--- config.mk ---
export PLATFORM = ihp-sg13g2
export DESIGN_NAME = tmds_link_encoder_flat
export DESIGN_NICKNAME = d
export VERILOG_FILES = /design/src/rtl/tmds_link_if.sv /design/src/rtl/tmds_link_encoder.sv /design/src/flat_wrapper.sv
export SDC_FILE = /design/constraint.sdc
export NUM_CORES = 1
export LEC_CHECK = 0
export BUFFER_PORTS_ARGS = -buffer_cell sg13g2_buf_2
export CAP_MARGIN = 25
export CELL_PAD_IN_SITES_DETAIL_PLACEMENT = 1
export CELL_PAD_IN_SITES_GLOBAL_PLACEMENT = 1
export CORE_AREA = 18 18 130 244
export DETAILED_ROUTE_END_ITERATION = 8
export DIE_AREA = 0 0 148 262
export GPL_ROUTABILITY_DRIVEN = 0
export PLACE_DENSITY = 0.86
export SLEW_MARGIN = 15
export SYNTH_ARGS = -nofsm -noshare
export SYNTH_HDL_FRONTEND = slang
export SYNTH_SLANG_ARGS = --single-unit
--- constraint.sdc ---
create_clock -name clk -period 6.8 [get_ports clk]
set_clock_uncertainty 0.15 [all_clocks]
set_input_delay 0.68 -clock clk [delete_from_list [all_inputs] [get_ports clk]]
set_output_delay 0.68 -clock clk [all_outputs]
set_load 0.02 [all_outputs]
--- src/rtl/tmds_link_if.sv ---
// ---------------------------------------------------------------------------
// tmds_link_if
//   Bundles the parallel pixel-side inputs and the encoded symbol outputs of
//   tmds_link_encoder.
//
//   Parameter:
//     NUM_CH   number of TMDS data channels (1..4)
//
//   Signals:
//     mode      [2:0]          period type for the current pixel
//     data_in   [8*NUM_CH-1:0] video byte per channel, channel n at [8n+7:8n]
//     terc4_in  [4*NUM_CH-1:0] data-island nibble per channel
//     ctrl_in   [2*NUM_CH-1:0] control bits {C1,C0} per channel
//     tmds_out  [10*NUM_CH-1:0] registered 10-bit symbol per channel, bit 0 first
//     bias_out  [5*NUM_CH-1:0] signed running disparity per channel (debug)
//
//   Modports:
//     master  pixel source: drives inputs, observes symbols
//     slave   encoder: consumes inputs, drives symbols
// ---------------------------------------------------------------------------
`timescale 1ns/1ps

interface tmds_link_if #(
   parameter int NUM_CH = 3
);
   logic [2:0]           mode;
   logic [8*NUM_CH-1:0]  data_in;
   logic [4*NUM_CH-1:0]  terc4_in;
   logic [2*NUM_CH-1:0]  ctrl_in;
   logic [10*NUM_CH-1:0] tmds_out;
   logic [5*NUM_CH-1:0]  bias_out;

   modport master (
      output mode,
      output data_in,
      output terc4_in,
      output ctrl_in,
      input  tmds_out,
      input  bias_out
   );

   modport slave (
      input  mode,
      input  data_in,
      input  terc4_in,
      input  ctrl_in,
      output tmds_out,
      output bias_out
   );
endinterface

--- src/rtl/tmds_link_encoder.sv ---
// ---------------------------------------------------------------------------
// tmds_link_encoder
//   Multi-channel TMDS (DVI/HDMI) symbol encoder, two pipeline stages.
//     Stage A: registers mode, control bits, TERC4 nibbles and the 9-bit
//              transition-minimised word q_m of each channel.
//     Stage B: picks the output symbol for the period type (DC-balanced
//              video, control, guard band, TERC4) and registers it together
//              with the per-channel running disparity.
//   Latency is two clocks from input sample to tmds_out, one symbol per
//   channel per clock, no stall.
//
//   Parameters:
//     NUM_CH       number of data channels encoded in parallel (1..4)
//     CH0_IS_SYNC  1: channel 0 carries TERC4 {1,1,C1,C0} in the data-island
//                  guard band; 0: channel 0 sends the plain guard band
//
//   Ports:
//     clk    pixel clock, rising edge
//     rst_n  asynchronous active-low reset, clears every register
//     link   tmds_link_if.slave (mode, data_in, terc4_in, ctrl_in in;
//            tmds_out, bias_out out)
//
//   Build option:
//     TMDS_TERC4_EN  when defined, modes 3 (TERC4 data island) and 4
//                    (data-island guard band) are encoded; when undefined
//                    the TERC4 logic is left out, both modes fall back to
//                    control symbols and terc4_in is ignored.
// ---------------------------------------------------------------------------
`timescale 1ns/1ps

module tmds_link_encoder #(
   parameter int NUM_CH      = 3,
   parameter int CH0_IS_SYNC = 1
) (
   input logic        clk,
   input logic        rst_n,
   tmds_link_if.slave link
);

   localparam logic [2:0] MODE_VIDEO   = 3'd1;
   localparam logic [2:0] MODE_VGUARD  = 3'd2;
`ifdef TMDS_TERC4_EN
   localparam logic [2:0] MODE_TERC4   = 3'd3;
   localparam logic [2:0] MODE_DIGUARD = 3'd4;
`endif

   // Guard-band patterns: GB_A on even channels of the video guard band,
   // GB_B on odd channels and on the data-island guard band.
   localparam logic [9:0] GB_A = 10'b1011001100;
   localparam logic [9:0] GB_B = 10'b0100110011;

   typedef struct packed {
      logic [9:0]        sym;
      logic signed [4:0] cnt;
   } bal_t;

   // Transition minimisation: XNOR chain for byte-heavy inputs, XOR otherwise;
   // q_m[8] records which one was used (1 = XOR).
   function automatic logic [8:0] min_trans(input logic [7:0] d);
      logic [3:0] n1;
      logic       use_xnor;
      logic [8:0] q;
      n1 = '0;
      for (int i = 0; i < 8; i++) begin
         n1 = n1 + {3'b000, d[i]};
      end
      use_xnor = (n1 > 4'd4) || ((n1 == 4'd4) && !d[0]);
      q[0] = d[0];
      for (int i = 1; i < 8; i++) begin
         q[i] = use_xnor ? ~(q[i-1] ^ d[i]) : (q[i-1] ^ d[i]);
      end
      q[8] = ~use_xnor;
      return q;
   endfunction

   // DVI DC balance. diff is N1-N0 = 2*N1-8; the 5-bit signed arithmetic
   // may wrap internally but the result is exact because the running
   // disparity never leaves -10..+10.
   function automatic bal_t dc_balance(input logic [8:0] qm,
                                       input logic signed [4:0] cnt);
      logic [3:0]        n1;
      logic signed [4:0] diff;
      logic signed [4:0] two_q8;
      logic signed [4:0] two_nq8;
      bal_t              r;
      n1 = '0;
      for (int i = 0; i < 8; i++) begin
         n1 = n1 + {3'b000, qm[i]};
      end
      diff    = $signed({n1, 1'b0}) - 5'sd8;
      two_q8  = qm[8] ? 5'sd2 : 5'sd0;
      two_nq8 = qm[8] ? 5'sd0 : 5'sd2;
      if ((cnt == 5'sd0) || (n1 == 4'd4)) begin
         r.sym = {~qm[8], qm[8], (qm[8] ? qm[7:0] : ~qm[7:0])};
         r.cnt = qm[8] ? (cnt + diff) : (cnt - diff);
      end else if (((cnt > 5'sd0) && (n1 > 4'd4)) ||
                   ((cnt < 5'sd0) && (n1 < 4'd4))) begin
         r.sym = {1'b1, qm[8], ~qm[7:0]};
         r.cnt = cnt + two_q8 - diff;
      end else begin
         r.sym = {1'b0, qm[8], qm[7:0]};
         r.cnt = cnt - two_nq8 + diff;
      end
      return r;
   endfunction

   function automatic logic [9:0] ctrl_symbol(input logic [1:0] c);
      logic [9:0] s;
      case (c)
         2'b00:   s = 10'b1101010100;
         2'b01:   s = 10'b0010101011;
         2'b10:   s = 10'b0101010100;
         default: s = 10'b1010101011;
      endcase
      return s;
   endfunction

`ifdef TMDS_TERC4_EN
   function automatic logic [9:0] terc4_symbol(input logic [3:0] n);
      logic [9:0] s;
      case (n)
         4'h0:    s = 10'b1010011100;
         4'h1:    s = 10'b1001100011;
         4'h2:    s = 10'b1011100100;
         4'h3:    s = 10'b1011100010;
         4'h4:    s = 10'b0101110001;
         4'h5:    s = 10'b0100011110;
         4'h6:    s = 10'b0110001110;
         4'h7:    s = 10'b0100111100;
         4'h8:    s = 10'b1011001100;
         4'h9:    s = 10'b0100111001;
         4'hA:    s = 10'b0110011100;
         4'hB:    s = 10'b1011000110;
         4'hC:    s = 10'b1010001110;
         4'hD:    s = 10'b1001110001;
         4'hE:    s = 10'b0101100011;
         default: s = 10'b1011000011;
      endcase
      return s;
   endfunction
`endif

   logic [2:0]             mode_d,  mode_q;
   logic [NUM_CH-1:0][1:0] ctrl_d,  ctrl_q;
   logic [NUM_CH-1:0][8:0] qm_d,    qm_q;
`ifdef TMDS_TERC4_EN
   logic [NUM_CH-1:0][3:0] terc4_d, terc4_q;
`else
   logic                   terc4_unused;
   assign terc4_unused = ^link.terc4_in;
`endif
   logic [NUM_CH-1:0][9:0] tmds_d,  tmds_q;
   logic [NUM_CH-1:0][4:0] cnt_d,   cnt_q;

   always_comb begin
      mode_d = link.mode;
      ctrl_d = '0;
      qm_d   = '0;
`ifdef TMDS_TERC4_EN
      terc4_d = '0;
`endif
      for (int ch = 0; ch < NUM_CH; ch++) begin
         ctrl_d[ch] = link.ctrl_in[2*ch +: 2];
         qm_d[ch]   = min_trans(link.data_in[8*ch +: 8]);
`ifdef TMDS_TERC4_EN
         terc4_d[ch] = link.terc4_in[4*ch +: 4];
`endif
      end
   end

   // Stage B symbol select. cnt_d defaults to zero so every non-video cycle
   // clears the running disparity; modes 0 and 5-7 (and 3/4 without TERC4)
   // fall into the control-symbol default.
   always_comb begin
      tmds_d = '0;
      cnt_d  = '0;
      for (int ch = 0; ch < NUM_CH; ch++) begin
         case (mode_q)
            MODE_VIDEO: begin
               {tmds_d[ch], cnt_d[ch]} = dc_balance(qm_q[ch], $signed(cnt_q[ch]));
            end
            MODE_VGUARD: begin
               tmds_d[ch] = ((ch == 1) || (ch == 3)) ? GB_B : GB_A;
            end
`ifdef TMDS_TERC4_EN
            MODE_TERC4: begin
               tmds_d[ch] = terc4_symbol(terc4_q[ch]);
            end
            MODE_DIGUARD: begin
               if ((ch == 0) && (CH0_IS_SYNC != 0)) begin
                  tmds_d[ch] = terc4_symbol({2'b11, ctrl_q[ch]});
               end else begin
                  tmds_d[ch] = GB_B;
               end
            end
`endif
            default: begin
               tmds_d[ch] = ctrl_symbol(ctrl_q[ch]);
            end
         endcase
      end
   end

   always_ff @(posedge clk or negedge rst_n) begin
      if (!rst_n) begin
         mode_q  <= '0;
         ctrl_q  <= '0;
         qm_q    <= '0;
`ifdef TMDS_TERC4_EN
         terc4_q <= '0;
`endif
         tmds_q  <= '0;
         cnt_q   <= '0;
      end else begin
         mode_q  <= mode_d;
         ctrl_q  <= ctrl_d;
         qm_q    <= qm_d;
`ifdef TMDS_TERC4_EN
         terc4_q <= terc4_d;
`endif
         tmds_q  <= tmds_d;
         cnt_q   <= cnt_d;
      end
   end

   assign link.tmds_out = tmds_q;
   assign link.bias_out = cnt_q;

endmodule

--- src/flat_wrapper.sv ---
// flat-port wrapper written by rule: the top's interface ports become plain ports
module tmds_link_encoder_flat 
#(
   parameter int NUM_CH      = 3,
   parameter int CH0_IS_SYNC = 1
)
  (clk, rst_n, link_mode, link_data_in, link_terc4_in, link_ctrl_in, link_tmds_out, link_bias_out);
  tmds_link_if #(.NUM_CH(NUM_CH)) link_i ();
  input logic clk;
  input logic rst_n;
  input wire logic [$bits(link_i.mode)-1:0] link_mode;
  input wire logic [$bits(link_i.data_in)-1:0] link_data_in;
  input wire logic [$bits(link_i.terc4_in)-1:0] link_terc4_in;
  input wire logic [$bits(link_i.ctrl_in)-1:0] link_ctrl_in;
  output wire logic [$bits(link_i.tmds_out)-1:0] link_tmds_out;
  output wire logic [$bits(link_i.bias_out)-1:0] link_bias_out;
  assign link_i.mode = link_mode;
  assign link_i.data_in = link_data_in;
  assign link_i.terc4_in = link_terc4_in;
  assign link_i.ctrl_in = link_ctrl_in;
  assign link_tmds_out = link_i.tmds_out;
  assign link_bias_out = link_i.bias_out;
  tmds_link_encoder #(.NUM_CH(NUM_CH), .CH0_IS_SYNC(CH0_IS_SYNC)) u_core (.clk(clk), .rst_n(rst_n), .link(link_i));
endmodule
# --- Word level (Yosys, flattened, before mapping) ---
# Cells that the tools add are included.
# Widths: inputs -> output; s select.
word_totals:
  ff_bits: 81
  in_bits: 47
  output_inout_bits: 45
  wordCells: 231
classes:
  n_addsub: 63
  n_lt_le_gt_ge: 15
  eq_ne: 14
  n_mux: 48
  bitwise: 51
  n_reduce_logical: 27
ops:
  columns: ["op", "n"]
  rows:
  - ["$add 4x1->4", 36]
  - ["$mux 15", 6]
  - ["$pmux 10 s3", 3]
  - ["$pmux 10 s2", 3]
  - ["$add 5x5->5", 9]
  - ["$sub 5x5->5", 9]
  - ["$mux 5", 6]
  - ["$not 1->1", 27]
  - ["$eq 4x3->1 const B", 6]
  - ["$gt 4x3->1 const B", 6]
  - ["$mux 8", 3]
  - ["$not 8->8", 3]
  - ["$mux 1", 21]
  - ["$xor 1x1->1", 21]
  - ["$gt 5x1->1 const B", 3]
  - ["$logic_not 5->1", 3]
  - ["$lt 5x1->1 const B", 3]
  - ["$sub 5x5->5 const B", 3]
  - ["$add 1x1->2", 6]
  - ["$lt 4x3->1 const B", 3]
  - ["$mux 2", 6]
  - ["$logic_and 1x1->1", 9]
  - ["$logic_or 1x1->1", 9]
  - ["$eq 2x1->1 const B", 3]
  - ["5 further kinds", 11]

# --- Depth between registers and ports, before layout ---
# Gate-level depths: netlist (run 1).
depth:
  word_depth: 29
  mapped_depth: 15
  depth_no_buf: 11

# --- Worst setup path after synthesis (run 1) ---
# OpenSTA, ideal clock, no wires.
synth_path:
  path_kind: "input -> register"
  startpoint: "input link_data_in[16]"
  endpoint: "register u_core.qm_q[21] in the netlist's numbering"
  setup_ns: 0.132
  arrival_ns: 2.107
  required_ns: 6.518
  setup_slack_ns: 4.411
  cell_stages: 11
  n_path_buf: 0
  path_cell_list: "xnor2_1 > xnor2_1 > xnor2_1 > o21ai_1 > a21o_1 > a21oi_1 > nor2_1 > nor2_1 > or4_1 > a21oi_1 > xnor2_1"
synth_lines:
  columns: ["item", "line_no", "rtl"]
  rows:
  - ["start: declaration", "flat_wrapper.sv:12", "input wire logic [$bits(link_i.data_in)-1:0] link_data_in;"]
  - ["end signal: assignment", "tmds_link_encoder.sv:217", "qm_q <= qm_d;"]
  - ["end: declaration", "tmds_link_encoder.sv:145", "logic [NUM_CH-1:0][8:0] qm_d, qm_q;"]

==> impl_metrics.ini, run 1 <==
[status]
outcome = complete, but fails checks
failed_checks = fanout limit

[grt]
grt_pass1_wl_um = 42320
grt_use_metal3_pct = 13.52
grt_pass1_vias = 6556
grtUsageTotal_pct = 9.325
grt-ovfl-total = 0
antenna_found_initial = 0
grt-busiest-layer = Metal2
use_metal4_pct = 0.2682
grt_max_degree = 17
metal2_usage_pct = 24.73

[worst_setup_path]
path_buf_inv = 1
max_stage_delay_ns = 0.56
cp_cell_sequence = xnor2_1, a221oi_1, or3_1, a21oi_1, a21oi_1, a221oi_1, o21ai_1, o21ai_1, buf_1, xor2_1, o21ai_1
start_kind = flop
crit_type = flop to flop
crit_required_ns = 6.80
path_delay_family = compound AO/OA/AOI/OAI gates
path_common_cell = o21ai_1
cp_max_fo = 8
worstSetupEndpointType = flop
slowest_stage = a221oi_1
arrival_ns = 3.02

[floorplanning]
die-area_sq_um = 38780
ios = 92
nWellTaps = 0
rows = 59
die_w_um = 148
die_y_um = 262
fp.coreArea_sq_um = 24840
initial_core_util_pct = 49.25

[routing]
route.metal4.wl_um = 819
drt-initial-drc-count = 394
final_antenna_net_count = 0
vias = 6527
wire_per_inst_um = 26.84
metal3_length_um = 11080
viasPerCell = 6.681
finalWirelength_um = 26220
metal2Wirelength_um = 14330
dr.pass1.iters = 4
drc = 0

[synthesis]
yosysWarnings = 1
ys_ff_latch = 78
yosysSeqAreaShare_pct = 31.24
synth_area_per_cell_sq_um = 13.46
syn_inst = 909
syn_area_sq_um = 12230
synth_cell_type_count = 36

[sta]
finalHoldViolCount = 0
rsz0062_at_grt = no
worst_pin_slew_ns = 0.6060
tns_ns = 0
fin_crit_ns = 3.025
setup_viol = 0
fanout_violations = 1
fmax_mhz = 330.5
fin_ws_ns = 3.775
fin_crit_sh_pct = 44.49
slew_headroom_pct = 75.83
final_max_slew_viol_count = 0

[cts]
clock_latency_ns = 0.30
cts_tree = built
cts_buffer_depth = 2
cts.sinks = 78
post-cts-setup-buffers = 0
cts-root-buf = buf_8
path_clk_slew_ns = 0.03
postCtsHoldBufs = 0
h-tree-depth = 4
cts_resized = 0
cts_inserted_buffers = 17

[layout]
nFillCells = 1808
drive_above_1_share_pct = 10.85
insertedDiodeCount = 0
nets = 1024
area_growth_pct = 8.634

[job]
cap_violations = 0

[placed_design]
pre_cts_ws_ns = 3.926
portBuffers = 76
dp_hpwl_um = 20220

[worst_hold_path]
timing.hold.worst.class = flop to flop
==> through the flow <==
step | hold WS, ns | std cells | area (sq um) | utilization (%)
floorplan | 0.1638 | 911 | 12250 | -
global placement | 0.1642 | 958 | 12530 | 50.44
detailed placement | 0.1718 | 958 | 12530 | 50.44
CTS | 0.1600 | 977 | 13290 | 53.50
global route | 0.1858 | 977 | 13290 | 53.50
finish | 0.1725 | 977 | 13290 | 53.50
==> path summary, 6_finish.rpt <==
check                                      from                  endpoint  slack, ns  cells after the start
worst min-delay path             u_core.qm_q[8]   u_core.link.tmds_out[8]       0.17                      2
worst min register to register   u_core.qm_q[8]   u_core.link.tmds_out[8]       0.17                      2
min in group asynchronous                 rst_n   u_core.link.tmds_out[7]       0.50                      1
worst max-delay path            u_core.qm_q[22]  u_core.link.tmds_out[23]       3.77                     11
max in group asynchronous                 rst_n           u_core.qm_q[19]       5.29                      4
worst max register to register  u_core.qm_q[22]  u_core.link.tmds_out[23]       3.77                     11
==> kinds of logic after synthesis <==
| kind of cell | after synthesis | synth area share [%] |
|---|---|---|
| other | 1 | 0.05934 |
| buffers and inverters | 124 | 8.338 |
| XOR/XNOR | 116 | 13.77 |
| AO/OA/AOI/OAI | 245 | 19.98 |
| multiplexers | 18 | 2.685 |
| AND/OR/NAND/NOR | 327 | 23.93 |
| flip-flops | 78 | 31.24 |
==> sequential cells by signal, summed over array words and instances, names as in the netlist <==
| register | flops |
|---|---|
| u_core.link.tmds_out | 30 |
| u_core.qm_q | 27 |
| u_core.mode_q | 3 |
| u_core.link.bias_out | 12 |
| u_core.ctrl_q | 6 |
==> metal layers <==
metal   vias up  share of wire (%)
Metal1     3327                  -
Metal4        0                3.1
Metal3      152                 42
Metal2     3048                 55
Metal5        -                  0
==> worst min-delay path: cells and delay by family (launching register included) <==
family | cells | cell delay, ns
compound gates | 1 | 0.04
simple gates | 1 | 0.05
flops | 1 | 0.20
==> synth_stat cells <==
cell type	n	area [sq um]
o21ai_1	118	1070
xnor2_1	92	1335
nor2_1	79	573.4
dfrbpq_1	78	3821
nand2_1	72	522.5
a21oi_1	69	626.0
buf_1	51	370.1
inv_1	43	234.1
nor3_1	35	317.5
xor2_1	24	348.4
nand3_1	23	208.7
a221oi_1	21	304.8
nor4_1	19	206.8
a22oi_1	18	195.3
and2_1	18	163.3
mux2_1	17	308.4
nand2b_1	17	154.2
a21o_1	16	203.2
buf_2	16	145.2
nand4_1	13	141.5
or2_1	13	117.9
buf_4	9	130.6
and3_1	6	76.20
or4_1	6	87.09
nor2b_1	5	45.36
and4_1	4	58.06
buf_8	4	94.35
nand3b_1	4	50.80
nor4_2	4	87.09
or3_1	4	50.80
a21oi_2	3	43.55
nor2_2	3	32.66
nor3_2	2	32.66
buf_16	1	45.36
mux2_2	1	19.96
tielo	1	7.258
==> area by class of cell <==
class | count | area (sq um) | share of cell area (%)
multi-input combinational | 706 | 7383 | 55.56
sequential | 78 | 3821 | 28.76
timing repair buffer | 128 | 1067 | 8.029
clock buffer | 17 | 749.3 | 5.640
inverter | 43 | 234.1 | 1.762
tie | 3 | 21.77 | 0.1639
clock inverter | 2 | 10.89 | 0.08193
==> placed cells by master, fill, tap and decap left out, types with 19 or more instances in the layout <==
master,n
nor2_1,79
nand3_1,23
a21oi_1,69
o21ai_1,118
nor3_1,35
buf_1,52
nand2_1,72
a221oi_1,21
dfrbpq_1,78
xnor2_1,92
buf_2,76
inv_1,45
xor2_1,24
nor4_1,19
Power of run 1 is left out: the tool's default activity adds up to more than one toggle a clock period on the data nets, which glitch-free logic cannot reach.
==> inputs of run 2 (changes only) <==
CORE_AREA = 18 18 134 251   (was 18 18 130 244)
DIE_AREA = 0 0 152 269   (was 0 0 148 262)
PLACE_DENSITY = 0.81   (was 0.86)
clock period = 3 ns   (was 6.8 ns; I/O delays follow)
==> run 2 against run 1 <==
  * Routed wire length increased by 11%
  * Core utilization decreased by 2.7 points
  * Sequential share of layout area decreased by 0.54 points
  * Highest routed layer is now Metal5
  * Setup slack got worse by 3.5 ns
  * Design area increased by 1.9%
  * Die area increased by 5.4%
  * Fmax increased by 10%
  * Non-clock buffer count increased by 20
  * Via count increased by 2.7%
  * Register-to-register slack got worse by 3.5 ns
  * Hold slack got worse by 0.14 ns
  * Critical path depth increased by 1
  * Critical path type unchanged
  * The run still ends with fanout limit unresolved
==> impl_metrics.ini, run 2 (synthesis results as in run 1) <==
[placed_design]
dp_hpwl_um = 22470
portBuffers = 76

[floorplanning]
die-area_sq_um = 40890
ios = 92
nWellTaps = 0
die_y_um = 269
rows = 61
initial_core_util_pct = 45.85
fp.coreArea_sq_um = 26670
die_w_um = 152

[sta]
tns_ns = 0
final_max_slew_viol_count = 0
fanout_violations = 1
rsz0062_at_grt = no
slew_headroom_pct = 78.40
fin_crit_ns = 2.742
fmax_mhz = 364.6
fin_crit_sh_pct = 91.41
worst_pin_slew_ns = 0.5415
setup_viol = 0
finalHoldViolCount = 0

[job]
cap_violations = 0

[worst_setup_path]
arrival_ns = 2.74
cp_max_fo = 8
crit_path_start = u_core.qm_q[9]
slowest_stage = a221oi_1
crit_required_ns = 2.99
crit_type = flop to flop
rr_startpoint = u_core.qm_q[9]
ff2ff_setup_slack_ns = 0.26
max_stage_delay_ns = 0.34
worstReg2RegEnd = u_core.link.tmds_out[14]
worstSetupEndpointType = flop
path_common_cell = a221oi_1
cp_cell_sequence = buf_1, buf_1, mux2_1, a221oi_1, mux2_1, a221oi_1, a221oi_1, nor2_1, a21o_1, xor2_1, o21ai_1, nand2_1
start_kind = flop
r2r_cells = 12

[cts]
h-tree-depth = 4
cts_resized = 0
cts_inserted_buffers = 17
cts.sinks = 78
cts_buffer_depth = 2
clock_latency_ns = 0.30
path_clk_slew_ns = 0.03
cts-root-buf = buf_8
cts_tree = built

[status]
outcome = complete, but fails checks
failed_checks = fanout limit

[routing]
drc = 0
drt-initial-drc-count = 528
dr.pass1.iters = 4
metal2Wirelength_um = 17380
route.metal4.wl_um = 2235
wire_per_inst_um = 29.14
final_antenna_net_count = 0
viasPerCell = 6.726
metal3_length_um = 9402
vias = 6706
finalWirelength_um = 29050

[layout]
seqCellArea_sq_um = 3821
final_common_cell = o21ai_1
multiInputGateArea_sq_um = 7383
insertedDiodeCount = 0
drive_above_1_share_pct = 10.63
area_growth_pct = 10.71
layout_common_cells = o21ai_1, xnor2_1, nor2_1
nets = 1044
nFillCells = 1916
largest_reg_flops = 30

[worst_hold_path]
min_to = u_core.qm_q[22]
hold_depth = 2
timing.hold.worst.class = input pin to flop
hold_start = link_data_in[19]

[grt]
grt_max_degree = 17
grt-busiest-layer = Metal2
grt_pass1_wl_um = 44910
antenna_found_initial = 1
grtUsageTotal_pct = 9.627
grt_pass1_vias = 6377
metal2_usage_pct = 30.02
grt_use_metal3_pct = 10.34
grt-ovfl-total = 0
use_metal4_pct = 0.7909
## run 2: cell count changes in the layout (fill, tap and decap cells not counted)
cell	before	now
dlygate4sd3_1	0	12
buf_1	52	60
## run 2: cell type report
cell class              instances  area share [%]
repair buffers                148           9.755
clock buffers                  17           5.534
inverters                      43           1.729
flip-flops and latches         78           28.22
clock inverters                 2         0.08040
multi-input cells             706           54.52
tie cells                       3          0.1608
## run 2: worst max path at each step
stage	to	cells after the start	slack, ns
finish	u_core.link.tmds_out[14]	12	0.26
global route	u_core.link.tmds_out[14]	11	0.05
CTS	u_core.link.bias_out[8]	12	0.33
detailed placement	u_core.link.tmds_out[15]	11	0.39
global placement	u_core.link.tmds_out[15]	11	0.40
floorplan	u_core.link.bias_out[8]	12	0.86
## run 2: per-stage QoR
step           area [sq um]  instances  utilization, %  hold WS [ns]  worst slack (ns)
5_1_grt               13540        997           50.77       0.01394           0.05481
3_3_place_gp          12580        966           47.18        0.1829            0.3975
6_report              13540        997           50.77       0.02798            0.2576
2_1_floorplan         12250        911               -        0.1638            0.8580
4_1_cts               13540        997           50.77       0.01626            0.3290
3_5_place_dp          12580        966           47.18        0.1873            0.3887
## run 2: repair_timing
item / in CTS / in global routing
hold buffers: 12 / 0
hold endpoints to repair: 12 / 0
setup buffers: 0 / 0
## run 2: worst max-delay path: cells and delay by family (launching register included)
family	cells	cell delay (ns)
DFF	1	0.24
and+or+nand+nor	2	0.26
buffers and inverters	2	0.34
AOI/OAI and AO/OA	5	1.06
xor gates and xnor gates	1	0.15
muxes	2	0.39
## run 2: metal layers
layer	part of all wire, %	vias up
Metal2	60	3084
Metal1	-	3369
Metal5	0.10	-
Metal3	32	250
Metal4	7.7	3
Power of run 2 is left out for the same reason.
==> inputs of run 3 (changes only) <==
CAP_MARGIN = not set   (was 25)
clock period = 2.85 ns   (was 3 ns; I/O delays follow)
==> run 3 against run 2 <==
  * The flow still finishes with violations (fanout limit)
  * Global-route usage down 0.096 points
  * Die area unchanged
  * Core utilization up 0.35 points
  * Clock-buffer cell count unchanged
  * Hold slack better by 0.0040 ns
  * Critical path depth unchanged
  * Setup slack worse by 0.040 ns
  * Register-to-register slack worse by 0.04 ns
  * Design area up 0.70%
  * Critical path type unchanged
==> impl_metrics.ini, run 3 (synthesis results as in run 1) <==
[layout]
largest_reg_flops = 30
area_growth_pct = 11.48
insertedDiodeCount = 0
final_common_cell = o21ai_1
layout_common_cells = o21ai_1, xnor2_1, nor2_1, buf_2, dfrbpq_1
postLayoutCellArea_sq_um = 13640
drive_above_1_share_pct = 10.81
postLayoutCoreUtil_pct = 51.12
nets = 1055

[grt]
grt-ovfl-total = 0
grtUsageTotal_pct = 9.531
grt_pass1_vias = 6443
grt_pass1_wl_um = 44730
antenna_found_initial = 0
grt_max_degree = 17

[job]
cap_violations = 0

[floorplanning]
die-area_sq_um = 40890
ios = 92
nWellTaps = 0
rows = 61
die_y_um = 269
fp.coreArea_sq_um = 26670
die_w_um = 152
initial_core_util_pct = 45.85

[placed_design]
dp_hpwl_um = 23060
portBuffers = 76
placed_cell_area_sq_um = 12630

[sta]
slew_headroom_pct = 82.77
final_max_slew_viol_count = 0
fin_crit_ns = 2.632
tns_ns = 0
fanout_violations = 1
fin_crit_sh_pct = 92.35
rsz0062_at_grt = no
fmax_mhz = 380.0
finalHoldViolCount = 0
worst_pin_slew_ns = 0.4321
setup_viol = 0

[cts]
cts_tree = built
cts_buffer_depth = 2
path_clk_slew_ns = 0.03
cts_resized = 0
cts-root-buf = buf_8
cts.sinks = 78
clock_latency_ns = 0.30
h-tree-depth = 4
cts_inserted_buffers = 17

[routing]
dr.pass1.iters = 4
final_antenna_net_count = 0
vias = 6750
drt-initial-drc-count = 398
wire_per_inst_um = 28.73
drc = 0
finalWirelength_um = 28960
viasPerCell = 6.696

[worst_setup_path]
crit_type = flop to flop
crit_path_end = u_core.link.bias_out[8]
crit_path_start = u_core.qm_q[13]
arrival_ns = 2.65
cp_cell_sequence = buf_1, nand2_1, o21ai_1, a221oi_1, o21ai_1, nor4_2, o21ai_1, a21oi_1, o21ai_1, nand4_1, and3_1, nor3_2
crit_required_ns = 2.87
slowest_stage = o21ai_1
start_kind = flop
path_common_cell = o21ai_1
path_delay_family = compound AO/OA/AOI/OAI gates
rr_startpoint = u_core.qm_q[13]
ff2ff_setup_slack_ns = 0.22
r2r_cells = 12
worst-path-stages = 12
worstReg2RegEnd = u_core.link.bias_out[8]
max_stage_delay_ns = 0.35
path_buf_inv = 1
cp_max_fo = 8
worstSetupEndpointType = flop

[status]
failed_checks = fanout limit
outcome = complete, but fails checks

[worst_hold_path]
timing.hold.worst.class = input pin to flop
hold_depth = 2
run 3: changes by cell type in the layout (fill, tap and decap cells not counted), sizes merged:
| cell | before | now |
|---|---|---|
| buf | 153 | 163 |
| dlygate4sd3 | 12 | 13 |
run 3: layout make-up:
cell class                 count  area (sq um)
clock inverter                 2         10.89
timing repair buffer         159          1415
clock buffer                  17         749.3
sequential                    78          3821
fill                        1945         13040
multi-input combinational    706          7383
inverter                      43         234.1
tie                            3         21.77
run 3: timing repair:
action | CTS | global route
setup buffers | 0 | 4
endpoints found under the setup margin | 0 | 5
hold buffers | 13 | 0
hold endpoints to repair | 13 | 0
run 3: how the worst min path moves through the flow:
| stage | slack, ns | to | startpoint |
|---|---|---|---|
| 2_1_floorplan | 0.16 | u_core.link.tmds_out[19] | u_core.ctrl_q[3] |
| 3_3_place_gp | 0.20 | u_core.link.tmds_out[19] | u_core.ctrl_q[3] |
| 3_5_place_dp | 0.20 | u_core.link.tmds_out[19] | u_core.ctrl_q[3] |
| 4_1_cts | 0.02 | u_core.qm_q[22] | link_data_in[19] |
| 5_1_grt | 0.03 | u_core.qm_q[22] | link_data_in[19] |
| 6_report | 0.03 | u_core.qm_q[22] | link_data_in[19] |
run 3: per-stage QoR:
stage	hold slack (ns)	instances	setup WS, ns
CTS	0.01921	1004	0.1513
global placement	0.1990	972	0.3246
finish	0.03198	1008	0.2181
detailed placement	0.2043	972	0.2386
floorplan	0.1638	911	0.7080
global route	0.03054	1008	0.01747
run 3: metal layers:
metal	vias up	track usage (%)	wire length, um
Metal5	-	0	0
Metal1	3396	-	-
Metal4	0	0.8243	2192
Metal2	3085	29.53	17380
Metal3	269	10.35	9395
Power of run 3 is left out for the same reason.
